### config.mk
export PLATFORM = ihp-sg13g2
export DESIGN_NAME = mac_result_drain
export DESIGN_NICKNAME = d
export VERILOG_FILES = /design/src/rtl/mac_result_drain.sv
export SDC_FILE = /design/constraint.sdc
export NUM_CORES = 1
export LEC_CHECK = 0
export ABC_AREA = 1
export BUFFER_PORTS_ARGS = -buffer_cell sg13g2_buf_2
export CORE_UTILIZATION = 31
export CTS_BUF_LIST = sg13g2_buf_8
export DETAILED_ROUTE_END_ITERATION = 10
export MAX_ROUTING_LAYER = Metal4
export REMOVE_ABC_BUFFERS = 1
export SETUP_SLACK_MARGIN = 0.4
export SYNTH_ARGS = -nofsm -noshare
export SYNTH_HDL_FRONTEND = slang
export SYNTH_SLANG_ARGS = --single-unit
### constraint.sdc
create_clock -name clk -period 1.5 [get_ports clk]
set_input_delay 0.3 -clock clk [delete_from_list [all_inputs] [get_ports clk]]
set_output_delay 0.3 -clock clk [all_outputs]
set_load 0.02 [all_outputs]
### src/rtl/mac_result_drain.sv
// mac_result_drain
//   Consumer end of the MAC array handshake. A rising edge on mac_ready captures
//   NODES x FEATS accumulator results. Each result is requantised on capture:
//   arithmetic right shift, optional ReLU, then saturation to OUT_W bits.
//   The stored set is streamed out one node per beat on a valid/ready interface.
//   A set that arrives while the previous one is still draining is dropped and
//   reported through the sticky overflow flag.
// Ports
//   clk, rst      clock and synchronous active-high reset
//   mac_ready     results valid from the MAC array (only rising edges capture)
//   mac_res       packed results, element n*FEATS+f = node n, feature f
//   o_valid/o_ready/o_data/o_node/o_last   output stream, one node per beat
//   busy          a captured set is not yet fully drained
//   overflow      sticky, a result set was dropped; clr_ovf clears it
module mac_result_drain #(
  parameter int NODES   = 4,
  parameter int FEATS   = 4,
  parameter int IN_W    = 13,
  parameter int OUT_W   = 7,
  parameter int SHIFT   = 3,
  parameter int RELU_EN = 1
) (
  input  logic                        clk,
  input  logic                        rst,
  input  logic                        mac_ready,
  input  logic [NODES*FEATS*IN_W-1:0] mac_res,
  output logic                        o_valid,
  input  logic                        o_ready,
  output logic [FEATS*OUT_W-1:0]      o_data,
  output logic [$clog2(NODES)-1:0]    o_node,
  output logic                        o_last,
  output logic                        busy,
  output logic                        overflow,
  input  logic                        clr_ovf
);

  localparam int NW = $clog2(NODES);
  localparam int RW = FEATS * OUT_W;
  localparam logic signed [IN_W-1:0] SAT_MAX = IN_W'((2 ** (OUT_W - 1)) - 1);
  localparam logic signed [IN_W-1:0] SAT_MIN = IN_W'(-(2 ** (OUT_W - 1)));

  typedef enum logic {
    IDLE,
    SEND
  } state_t;

  state_t          state_q, state_d;
  logic            mr_q;
  logic [NW-1:0]   node_q, node_d;
  logic            ovf_q, ovf_d;
  logic [RW-1:0]   buf_q [NODES];
  logic [RW-1:0]   buf_d [NODES];
  logic [NODES*RW-1:0] quant_flat;
  logic            cap;
  logic            fire;
  logic            last_fire;

  // Requantise every incoming element combinationally; stored only on capture.
  for (genvar gi = 0; gi < NODES * FEATS; gi++) begin : g_quant
    logic signed [IN_W-1:0] x;
    logic signed [IN_W-1:0] y;
    logic [OUT_W-1:0]       q;
    always_comb begin
      x = mac_res[gi*IN_W +: IN_W];
      y = x >>> SHIFT;
      if ((RELU_EN != 0) && y[IN_W-1]) begin
        y = '0;
      end
      if (y > SAT_MAX) begin
        q = SAT_MAX[OUT_W-1:0];
      end else if (y < SAT_MIN) begin
        q = SAT_MIN[OUT_W-1:0];
      end else begin
        q = y[OUT_W-1:0];
      end
    end
    assign quant_flat[gi*OUT_W +: OUT_W] = q;
  end

  // mr_q resets high so a level already present at reset release is not an edge.
  assign cap       = mac_ready & ~mr_q;
  assign fire      = (state_q == SEND) & o_ready;
  assign last_fire = fire & (node_q == NW'(NODES - 1));

  always_comb begin
    state_d = state_q;
    node_d  = node_q;
    // A drop in the same cycle as clr_ovf keeps the flag set.
    ovf_d   = ovf_q & ~clr_ovf;
    for (int n = 0; n < NODES; n++) begin
      buf_d[n] = buf_q[n];
    end

    unique case (state_q)
      IDLE: begin
        if (cap) begin
          for (int n = 0; n < NODES; n++) begin
            buf_d[n] = quant_flat[n*RW +: RW];
          end
          node_d  = '0;
          state_d = SEND;
        end
      end
      SEND: begin
        if (last_fire) begin
          node_d = '0;
          // The buffer frees up on this very cycle, so a coincident set is taken.
          if (cap) begin
            for (int n = 0; n < NODES; n++) begin
              buf_d[n] = quant_flat[n*RW +: RW];
            end
          end else begin
            state_d = IDLE;
          end
        end else begin
          if (fire) begin
            node_d = node_q + 1'b1;
          end
          if (cap) begin
            ovf_d = 1'b1;
          end
        end
      end
      default: state_d = IDLE;
    endcase
  end

  always_ff @(posedge clk) begin
    if (rst) begin
      state_q <= IDLE;
      mr_q    <= 1'b1;
      node_q  <= '0;
      ovf_q   <= 1'b0;
      for (int n = 0; n < NODES; n++) begin
        buf_q[n] <= '0;
      end
    end else begin
      state_q <= state_d;
      mr_q    <= mac_ready;
      node_q  <= node_d;
      ovf_q   <= ovf_d;
      for (int n = 0; n < NODES; n++) begin
        buf_q[n] <= buf_d[n];
      end
    end
  end

  assign o_valid  = (state_q == SEND);
  assign busy     = (state_q == SEND);
  assign o_node   = node_q;
  assign o_last   = (state_q == SEND) & (node_q == NW'(NODES - 1));
  assign o_data   = buf_q[node_q];
  assign overflow = ovf_q;

endmodule

Word level (Yosys, flattened, before mapping)

Memory sizes are Yosys's and may differ from the RTL's. A register that Yosys moved wholly into a read port is not among the register bits.
Cells that the tools add are included.

Bitwise operators: 12
Mux-type cells: 70
Add/subtract/negate cells: 1
Equality and inequality tests: 3
Reduce and logical (&&, ||, !) cells: 1
Magnitude comparators: 32

Operators with widths:

| operator              | count |
|---|---|
| $mux W112             | 2 |
| $mux W7               | 32 |
| $pmux W112 S2         | 1 |
| $gt A13 B7 Y1 const B | 15 |
| $lt A13 B7 Y1 const B | 15 |
| $mux W9               | 16 |
| $mux W28              | 4 |
| $lt A10 B7 Y1 const B | 1 |
| $mux W2               | 5 |
| $gt A9 B6 Y1 const B  | 1 |
| $mux W1               | 8 |
| $and A1 B1 Y1         | 5 |
| $or A1 B1 Y1          | 4 |
| $pmux W2 S2           | 1 |
| $ne A3 B1 Y1 const B  | 1 |
| $not A1 Y1            | 3 |
| $add A2 B1 Y2 const B | 1 |
| $eq A2 B2 Y1 const B  | 1 |
| $ne A2 B2 Y1 const B  | 1 |
| $pmux W1 S2           | 1 |
| $reduce_and A2 Y1     | 1 |

RAM bits: 112
Flip-flop bits (word level): 5
Memories kept: 1
Input port bits: 213
Word-level logic and storage cells: 124
Output and inout port bits: 34

Memories:

| memory | words | bits a word | read ports | clocked after memory_dff | wr ports | RTL line | source |
|---|---|---|---|---|---|---|---|
| buf_q  | 4     | 28          | 5          | 1                        | 4        | 51       | `logic [RW-1:0] buf_q [NODES];` |

Longest topological paths before layout

Gate-level depths: netlist of the first run.

Word-level depth: 8
Mapped depth: 9
Mapped depth without buffers: 7

Worst setup path before layout of the first run

Ideal clock, no wire load.

Path kind: register to output
Start: register (tool-made name)
End: output o_data[10]
Setup slack: 443 ps
Arrival: 757 ps
Data required time: 1200 ps
Stages on the path, launching flop included: 6
Cells stage by stage: dfrbpq_1 buf_2 buf_2 buf_1 a21oi_1 a22oi_1

RTL lines:

| what             | RTL line | source |
|---|---|---|
| end: declaration | 29       | `output logic [FEATS*OUT_W-1:0] o_data,` |

==> results of run 1 <==
metrics by stage:
stage / area, um2 / util / worst slack, ps
global route: 17400 / 0.458 / 113
global placement: 14600 / 0.385 / 203
floorplan: 12100 / - / -3080
detailed placement: 14600 / 0.385 / 180
finish: 17400 / 0.458 / 189
CTS: 15700 / 0.413 / 165
cells in the mapped netlist:
cell type and n:
nor2b_2 8, and2_1 1, inv_2 2, dfrbpq_1 103, nor2_2 20, a22oi_1 24
buf_4 7, a21oi_1 136, nor3_1 17, nand2b_2 13, nand2_1 163, buf_2 8
nor2b_1 7, tielo 1, nand3_1 14, buf_1 23, inv_1 118, nor2_1 159
o21ai_1 1, nand2_2 13, tiehi 1, nand2b_1 85, buf_16 3, buf_8 11
final timing paths:
| kind | slack (ps) | endpoint | cells after the start | start |
|---|---|---|---|---|
| min reg2reg | 300 | overflow$_SDFF_PP0_ | 2 | overflow$_SDFF_PP0_ |
| max | 190 | o_data[26] | 6 | flop |
| min | 210 | overflow$_SDFF_PP0_ | 2 | rst |
| max reg2reg | 360 | buf_q[2][9]$_SDFFE_PP0P_ | 11 | o_node[0]$_SDFFE_PP0P_ |
registers in the layout (all words and copies together) (netlist names), named ones only:
signal	cells
mr_q	1
buf_q	96
overflow	1
busy	1
o_node	2
power by group through the flow:
stage          Combinational [mW]  Clock (mW)  Sequential, mW
6_report                     1.09        1.57            3.94
5_1_grt                      1.19        1.72            3.95
4_1_cts                     0.891        1.63            3.94
3_5_place_dp                0.810           0            3.97
3_3_place_gp                0.798           0            3.97
2_1_floorplan               0.519           0            3.97
cell type report:
type	count	area share
timing repair buffer	301	0.261
inverter	120	0.0384
multi-input combinational	661	0.340
sequential	103	0.291
tie	107	0.0446
clock buffer	17	0.0231
clock inverter	9	0.00282
kinds of logic after synthesis:
| kind of cell | count (synthesis) |
|---|---|
| and+or+nand+nor | 500 |
| buffers and inverters | 172 |
| AOI/OAI and AO/OA | 161 |
| DFF | 103 |
| other | 2 |
per-layer routing:
metal,track usage,share of wire,vias up,wire [um]
Metal5,-,0,-,0
Metal2,0.170,0.56,2787,16100
Metal4,0,0.017,0,479
Metal3,0.108,0.43,79,12300
Metal1,-,-,3629,-
repair_timing:
item,4_1_cts,5_1_grt
endpoints found under the hold margin,0,0
setup buffers,4,20
setup endpoints to repair,95,109
resized for setup,92,162
cloned,0,0
pin swaps,16,34
worst max-delay path: cells and delay by family, from the launching register on:
family                 cells  cell delay, ps
buffers and inverters      4             380
DFF                        1             220
AOI/OAI and AO/OA          2             160
==> flow_summary_export.csv, run 1 <==
group,metric,value,unit
outcome,outcome,"finished, violations left",
outcome,violations,"fanout limit",
critical_path,cp.required,1200,ps
synthesis,synthDistinctLibCells,24,
critical_path,critical_path_class,"reg -> out",
timing,post-route-min-period,1310,ps
routing,dr.pass1.iters,6,
layout,drive_above_1_share,0.325,
pwr,p_clk_frac,0.238,
die,num_tap_cells,0,
layout,n_antenna_cell,0,
critical_path,start_kind,"flop",
die,die_y,232,um
timing,relSlewSlack,0.825,
global_routing,grt_pass1_wl,42.4,mm
synthesis,synth_top_area_frac,0.418,
synthesis,syn_inst,938,
worst_hold_path,hp-class,"in -> reg",
routing,vias,6495,
placement,port_buffers,194,
layout,multi_input_area,0.00591,mm2
synthesis,ys.warnings.count,1,
critical_path,crit_path_frequent_cell,"buf_16",
layout,final_common_cell,"buf_2",
die,die_area,0.0540,mm2
placement,dp_cells,1268,
synthesis,syn_area,0.0121,mm2
layout,ff_latch_area,0.00505,mm2
pwr,p_per_area,379,mW/mm2
timing,timing.final.crit_share,0.874,
synthesis,ys_seq_elements,103,
cts,postCtsHoldBufs,0,
synthesis,synth_comb_area_leader,"simple AND/OR/NAND/NOR gates",
pwr,peakVddDrop,7690,uV
timing,fin_tns_setup,0,ps
cts,cts_tree,"built",
timing,slew_viol_final,0,
critical_path,cpPeakStageDelay,220,ps
timing,fmax,763,MHz
placement,hpwl,22.8,mm
critical_path,crit_chain,"buf_16, buf_16, buf_16, a21oi_2, a22oi_1, buf_2",
routing,via_per_inst,4.93,
global_routing,grt_overflow_total,0,
die,core_area,0.0379,mm2
timing,finalHoldViolCount,0,
synthesis,muxShareOfSynthArea,0,
layout,layout.cells.non_filler,1318,
global_routing,grtUsageTotal,0.0939,
synthesis,synthTopCellsByArea,"dfrbpq_1 42%, a21oi_1 10%, nand2_1 9.8%",
die,rows,51,
cts,h-tree-depth,4,
synthesis,yosys.area_share.simple,0.341,
routing,drc,0,
critical_path,cp_slowest_cell,"dfrbpq_2",
routing,drtIter0Drc,261,
pwr,intPower,5.32,mW
synthesis,synth_compound_area_frac,0.125,
timing,worst_slew_pin_slew,439,ps
pwr,swShare,0.194,
timing,drv_fanout,1,
layout,final_cell_mix,"209 x buf_2, 139 x nand2_1, 131 x nor2_1, 125 x inv_1, 118 x a21oi_1",
routing,wire_per_inst,21.9,um
global_routing,grt_max_degree,17,
global_routing,grt_pass1_vias,6705,
timing,skew,3.68,ps
critical_path,end_kind,"primary output",
synthesis,syn_area_per_cell,12.9,um2
routing,totalWireLength,28.8,mm
cts,clk_latency,240,ps
layout,area_growth,44.1,%
pwr,combPwrFrac,0.165,
die,io_pins,247,
die,die_w,232,um
placement,finalWeightedCongestion,0.696,
synthesis,ys_seq_area_frac,0.418,
cts,clockRootBuffer,"buf_8",
pwr,p_leak,1400,nW
synthesis,yosysTopAreaCell,"dfrbpq_1",
critical_path,critPathArrivalTime,1010,ps
pwr,power.total,6.60,mW
cts,path_clk_slew,30,ps
timing,rsz0062_at_grt,"true",
layout,fillers,2345,
pwr,p_seq_frac,0.597,
flow_run,cap_violations,0,
cts,cts.sinks,103,
critical_path,path_max_fanout,8,
global_routing,antenna_found_initial,0,
routing,drtAntennaViolNets,0,
timing,setup_viol,0,
cts,cts_made_buffers,17,
timing,worst_hold_slack,208,ps
layout,final_nets,1524,
die,start_util,0.318,
synthesis,synth_xor_area_frac,0,
cts,cts_buffer_depth,2,
pwr,p_switching,1.28,mW
No activity file was read; power rests on OpenSTA's default activity.
==> run 2: changes to the inputs <==
Settings changed: ABC_AREA 1 to unset, CORE_UTILIZATION 31 to 44, PLACE_DENSITY set to 0.72.
==> flow_summary_export.csv, run 2 <==
group,metric,value,unit
synthesis,ys_seq_area_frac,0.444,
synthesis,synthFlopType,"dfrbpq_1",
synthesis,syn_area_per_cell,16.4,um2
critical_path,critical_path_class,"reg -> out",
routing,wl_metal2,13.1,mm
placement,detailedPlace.worstSlack,128,ps
routing,wl_metal3,10.6,mm
routing,vias,5360,
layout,final_common_cell,"buf_2",
layout,largest_reg_flops,96,
die,die_y,196,um
synthesis,ys_seq_elements,103,
cts,cts_buffer_depth,2,
synthesis,syn_area,0.0114,mm2
timing,fin_tns_setup,0,ps
flow_run,cap_violations,0,
cts,cts_made_buffers,17,
layout,ff_latch_area,0.00505,mm2
global_routing,grt_pass1_vias,5914,
timing,slew_viol_final,0,
synthesis,synth.most_common_cell,"a21oi_1",
timing,fmax,807,MHz
cts,h-tree-depth,4,
critical_path,end_kind,"primary output",
global_routing,grtUsageTotal,0.117,
synthesis,synth_top_area_frac,0.444,
placement,port_buffers,194,
routing,drtAntennaViolNets,0,
die,rows,42,
critical_path,start_kind,"flop",
layout,drive_above_1_share,0.347,
timing,worst_slew_pin_slew,422,ps
critical_path,path_delay_family,"multiplexers",
layout,n_antenna_cell,0,
critical_path,cp.required,1200,ps
pwr,power.total,5.97,mW
layout,final_nets,1272,
synthesis,syn_inst,695,
timing,setup_viol,0,
timing,timing.final.crit_share,0.826,
outcome,violations,"fanout limit",
layout,fillers,1461,
critical_path,crit_buf_inv,2,
placement,placed_area,0.0138,mm2
routing,totalWireLength,23.9,mm
die,core_area,0.0255,mm2
routing,dr.pass1.iters,4,
layout,final_cell_mix,"212 x buf_2, 158 x a21oi_1, 112 x nand2_1, 107 x inv_1, 103 x tiehi",
global_routing,grt_overflow_total,0,
timing,finalHoldViolCount,0,
timing,worst_hold_slack,254,ps
layout,regMostFlops,"buf_q",
global_routing,antenna_found_initial,0,
routing,via_per_inst,5.03,
cts,cts.sinks,103,
critical_path,cpPeakStageDelay,240,ps
timing,skew,2.01,ps
placement,hpwl,19.6,mm
timing,worst_slack,261,ps
critical_path,cp_slowest_cell,"mux4_1",
die,io_pins,247,
layout,area_growth,26.5,%
timing,drv_fanout,1,
pwr,peakVddDrop,8560,uV
pwr,p_leak,758,nW
placement,finalWeightedCongestion,0.728,
die,die_area,0.0383,mm2
timing,rsz0062_at_grt,"true",
synthesis,ys.warnings.count,1,
layout,layout.cells.non_filler,1066,
synthesis,yosysTopAreaCell,"dfrbpq_1",
cts,cts_tree,"built",
worst_hold_path,hp-class,"in -> reg",
synthesis,synthTopCellsByArea,"dfrbpq_1 44%, a21oi_1 13%, mux4_1 8.0%",
placement,dp_cells,1023,
pwr,p_per_area,415,mW/mm2
layout,design_area,0.0144,mm2
routing,wire_per_inst,22.4,um
global_routing,grt_max_degree,17,
layout,multi_input_area,0.00492,mm2
routing,routed-wl-metal4,258,um
synthesis,synth_top_cells_by_count,"158 x a21oi_1, 112 x nand2_1, 103 x dfrbpq_1, 98 x inv_1, 80 x nand2_2",
timing,post-route-min-period,1240,ps
critical_path,path_max_fanout,7,
layout,post-route-util,0.565,
cts,path_clk_slew,30,ps
die,num_tap_cells,0,
cts,clk_latency,230,ps
cts,postCtsHoldBufs,0,
outcome,outcome,"finished, violations left",
routing,drtIter0Drc,196,
die,die_w,196,um
critical_path,critPathArrivalTime,940,ps
synthesis,synthDistinctLibCells,25,
timing,relSlewSlack,0.832,
cts,clockRootBuffer,"buf_8",
critical_path,crit_chain,"buf_8, mux4_1, buf_2",
die,start_util,0.447,
global_routing,grt_pass1_wl,37.7,mm
routing,drc,0,
## run 2: cell types whose count changed in the layout (fill, tap and decap cells not counted), moves of 24 or more
cell and delta:
a22oi_1 -24, nor2_1 -128, buf_16 -42, nand2b_1 -83
nand2_2 +43, a21oi_1 +40, mux4_1 +24, nor2_2 -48
buf_1 +33, nand2_1 -27
## run 2: cell families (layout without fill, tap and decap cells)
family          count (synthesis)  in the layout  synth area share
simple gates                  220            220             0.171
compound gates                202            202             0.181
buf+inv                       144            410             0.123
flops                         103            103             0.444
mux                            24             24            0.0804
other cells                     2            107           0.00128
## run 2: what timing repair did
| item | 4_1_cts | 5_1_grt |
|---|---|---|
| gates resized for setup | 16 | 0 |
| pin swaps | 2 | 1 |
| setup endpoints to repair | 121 | 122 |
| setup buffers | 16 | 1 |
## run 2: per-layer routing
layer,part of all wire,up-vias,GRT usage
Metal5,0,-,-
Metal4,0.011,0,0.000348
Metal3,0.44,54,0.136
Metal2,0.55,2301,0.209
Metal1,-,3005,-
## run 2: area by class of cell
class | count | area share
clock inverter | 9 | 0.00341
clock buffer | 17 | 0.0279
sequential | 103 | 0.351
timing repair buffer | 286 | 0.185
tie | 107 | 0.0540
inverter | 98 | 0.0371
multi-input combinational | 446 | 0.342
## run 2: final timing paths
kind | from | to | slack [ps] | cells after the start
max reg2reg | o_node[0]$_SDFFE_PP0P_ | busy$_SDFF_PP0_ | 300 | 11
min | mac_ready | mr_q$_SDFF_PP1_ | 250 | 2
max | flop | o_data[17] | 260 | 3
min reg2reg | buf_q[1][22]$_SDFFE_PP0P_ | buf_q[1][22]$_SDFFE_PP0P_ | 290 | 2
## run 2: where the power goes
| part | switching [mW] | internal (mW) | total [mW] |
|---|---|---|---|
| clock network | 0.666 | 0.844 | 1.51 |
| logic | 0.320 | 0.280 | 0.600 |
| registers | 0.0316 | 3.82 | 3.85 |
==> run 3: changes to the inputs <==
Settings changed: PLACE_DENSITY 0.72 to 0.75.
Clock period 1.5 ns to 1 ns, I/O delays scaled along.
==> flow_summary_export.csv, run 3 (synthesis gave the netlist of run 2 again) <==
group,metric,value,unit
die,num_tap_cells,0,
timing,worst_slew_pin_slew,224,ps
routing,drtAntennaViolNets,0,
pwr,p_per_area,582,mW/mm2
worst_hold_path,hp-class,"in -> reg",
critical_path,start_kind,"flop",
cts,clockRootBuffer,"buf_8",
pwr,p_switching,1.62,mW
cts,path_clk_slew,30,ps
cts,cts.sinks,103,
critical_path,end_kind,"primary output",
die,die_y,196,um
routing,wire_per_inst,23.1,um
placement,finalWeightedCongestion,0.684,
outcome,violations,"fanout limit, setup timing",
critical_path,critPathArrivalTime,950,ps
timing,post-route-min-period,1150,ps
global_routing,antenna_found_initial,0,
critical_path,r2r_cells,8,
layout,post-route-util,0.621,
timing,relSlewSlack,0.911,
critical_path,r2r-start,"o_node[1]$_SDFFE_PP0P_",
cts,h-tree-depth,4,
critical_path,cp_slowest_cell,"mux4_1",
timing,skew,3.99,ps
critical_path,crit_path_frequent_cell,"buf_8",
pwr,p_clk_frac,0.251,
layout,drive_above_1_share,0.408,
cts,cts_tree,"built",
routing,drtIter0Drc,189,
timing,timing.final.crit_share,1.15,
layout,n_antenna_cell,0,
cts,cts_buffer_depth,2,
timing,rsz0062_at_grt,"true",
critical_path,cp.depth,4,
die,die_w,196,um
layout,final_nets,1293,
timing,worst_slack,-151,ps
cts,clk_latency,240,ps
outcome,outcome,"finished, violations left",
critical_path,crit_buf_inv,3,
global_routing,grt_max_degree,17,
critical_path,cp.required,800,ps
layout,largest_reg_flops,96,
critical_path,regToRegEndpoint,"buf_q[0][8]$_SDFFE_PP0P_",
routing,drc,0,
layout,final_common_cell,"buf_2",
global_routing,grtUsageTotal,0.121,
die,io_pins,247,
critical_path,cp-endpoint,"o_data[7]",
pwr,combPwrFrac,0.121,
critical_path,path_delay_family,"buffers and inverters",
layout,regMostFlops,"buf_q",
global_routing,grt_pass1_wl,38.5,mm
layout,final_cell_mix,"203 x buf_2, 145 x a21oi_1, 106 x inv_1, 103 x tiehi, 99 x dfrbpq_1",
die,rows,42,
global_routing,grt_overflow_total,0,
critical_path,cpPeakStageDelay,230,ps
timing,drv_fanout,1,
placement,hpwl,20.0,mm
placement,port_buffers,194,
layout,fillers,1278,
routing,via_per_inst,5.03,
flow_run,cap_violations,0,
timing,setup_viol,120,
layout,area_growth,38.8,%
die,start_util,0.447,
pwr,swShare,0.176,
pwr,peakVddDrop,6100,uV
pwr,p_seq_frac,0.628,
critical_path,critical_path_class,"reg -> out",
critical_path,crit_chain,"buf_8, buf_8, mux4_1, buf_2",
pwr,p_leak,729,nW
routing,vias,5465,
timing,slew_viol_final,0,
critical_path,r2r_slack,-90,ps
cts,postCtsHoldBufs,0,
timing,fmax,869,MHz
placement,dp_cells,1046,
die,core_area,0.0255,mm2
routing,totalWireLength,25.2,mm
layout,layout.cells.non_filler,1087,
routing,dr.pass1.iters,4,
die,die_area,0.0383,mm2
critical_path,path_max_fanout,3,
cts,cts_made_buffers,17,
pwr,intPower,7.58,mW
timing,finalHoldViolCount,0,
global_routing,grt_pass1_vias,5849,
==> run 3: layout make-up <==
class / instances / area [um2] / area share
Timing Repair Buffer: 307 / 3910 / 0.247
Multi-Input combinational cell: 446 / 5060 / 0.320
Clock buffer: 17 / 401 / 0.0254
Inverter: 98 / 546 / 0.0346
Tie cell: 107 / 777 / 0.0492
Sequential cell: 103 / 5050 / 0.320
Clock inverter: 9 / 49.0 / 0.00310
==> run 3: power by group through the flow <==
| stage | combinational, mW | sequential, mW | clock [mW] |
|---|---|---|---|
| 6_report | 1.11 | 5.78 | 2.31 |
| 3_3_place_gp | 0.920 | 5.83 | 0 |
| 3_5_place_dp | 0.936 | 5.84 | 0 |
| 2_1_floorplan | 0.428 | 5.84 | 0 |
| 5_1_grt | 1.22 | 5.79 | 2.51 |
| 4_1_cts | 1.07 | 5.78 | 2.37 |
==> run 3: worst reg2reg max path, delay by kind of cell (launching register included) <==
kind,cells,stage delay (ps)
compound gates,2,170
flops,1,210
simple gates,2,180
buf+inv,4,410
==> run 3: timing repair <==
item | 4_1_cts | 5_1_grt
endpoints found under the setup margin | 132 | 132
setup buffers | 7 | 8
resized for setup | 115 | 14
pin swaps | 25 | 4
==> run 3: how the worst min path moves through the flow <==
stage,to,slack [ps],cells past startpoint,startpoint
floorplan,buf_q[0][0]$_SDFFE_PP0P_,250,1,rst
global placement,buf_q[1][10]$_SDFFE_PP0P_,280,2,buf_q[1][10]$_SDFFE_PP0P_
detailed placement,buf_q[0][22]$_SDFFE_PP0P_,280,2,buf_q[0][22]$_SDFFE_PP0P_
CTS,overflow$_SDFF_PP0_,150,3,clr_ovf
global route,overflow$_SDFF_PP0_,160,3,clr_ovf
finish,overflow$_SDFF_PP0_,170,3,clr_ovf
==> run 3: metrics by stage <==
step | power [mW] | hold WS [ps] | setup WS, ps | setup TNS (ps) | area, um2
2_1_floorplan | 6.26 | 250 | -1090 | -112250 | 11300
3_3_place_gp | 6.75 | 279 | -127 | -7780 | 14200
3_5_place_dp | 6.77 | 284 | -452 | -18110 | 14200
4_1_cts | 9.22 | 150 | -185 | -6570 | 15600
5_1_grt | 9.51 | 162 | -218 | -18110 | 15800
6_report | 9.20 | 171 | -151 | -8250 | 15800
==> run 3: routing by layer <==
metal / part of all wire / vias up / global-route usage / wire length, um
Metal5: 0 / - / - / 0
Metal4: 0.0098 / 0 / 0 / 247
Metal3: 0.42 / 41 / 0.137 / 10600
Metal2: 0.57 / 2370 / 0.220 / 14300
Metal1: - / 3054 / - / -
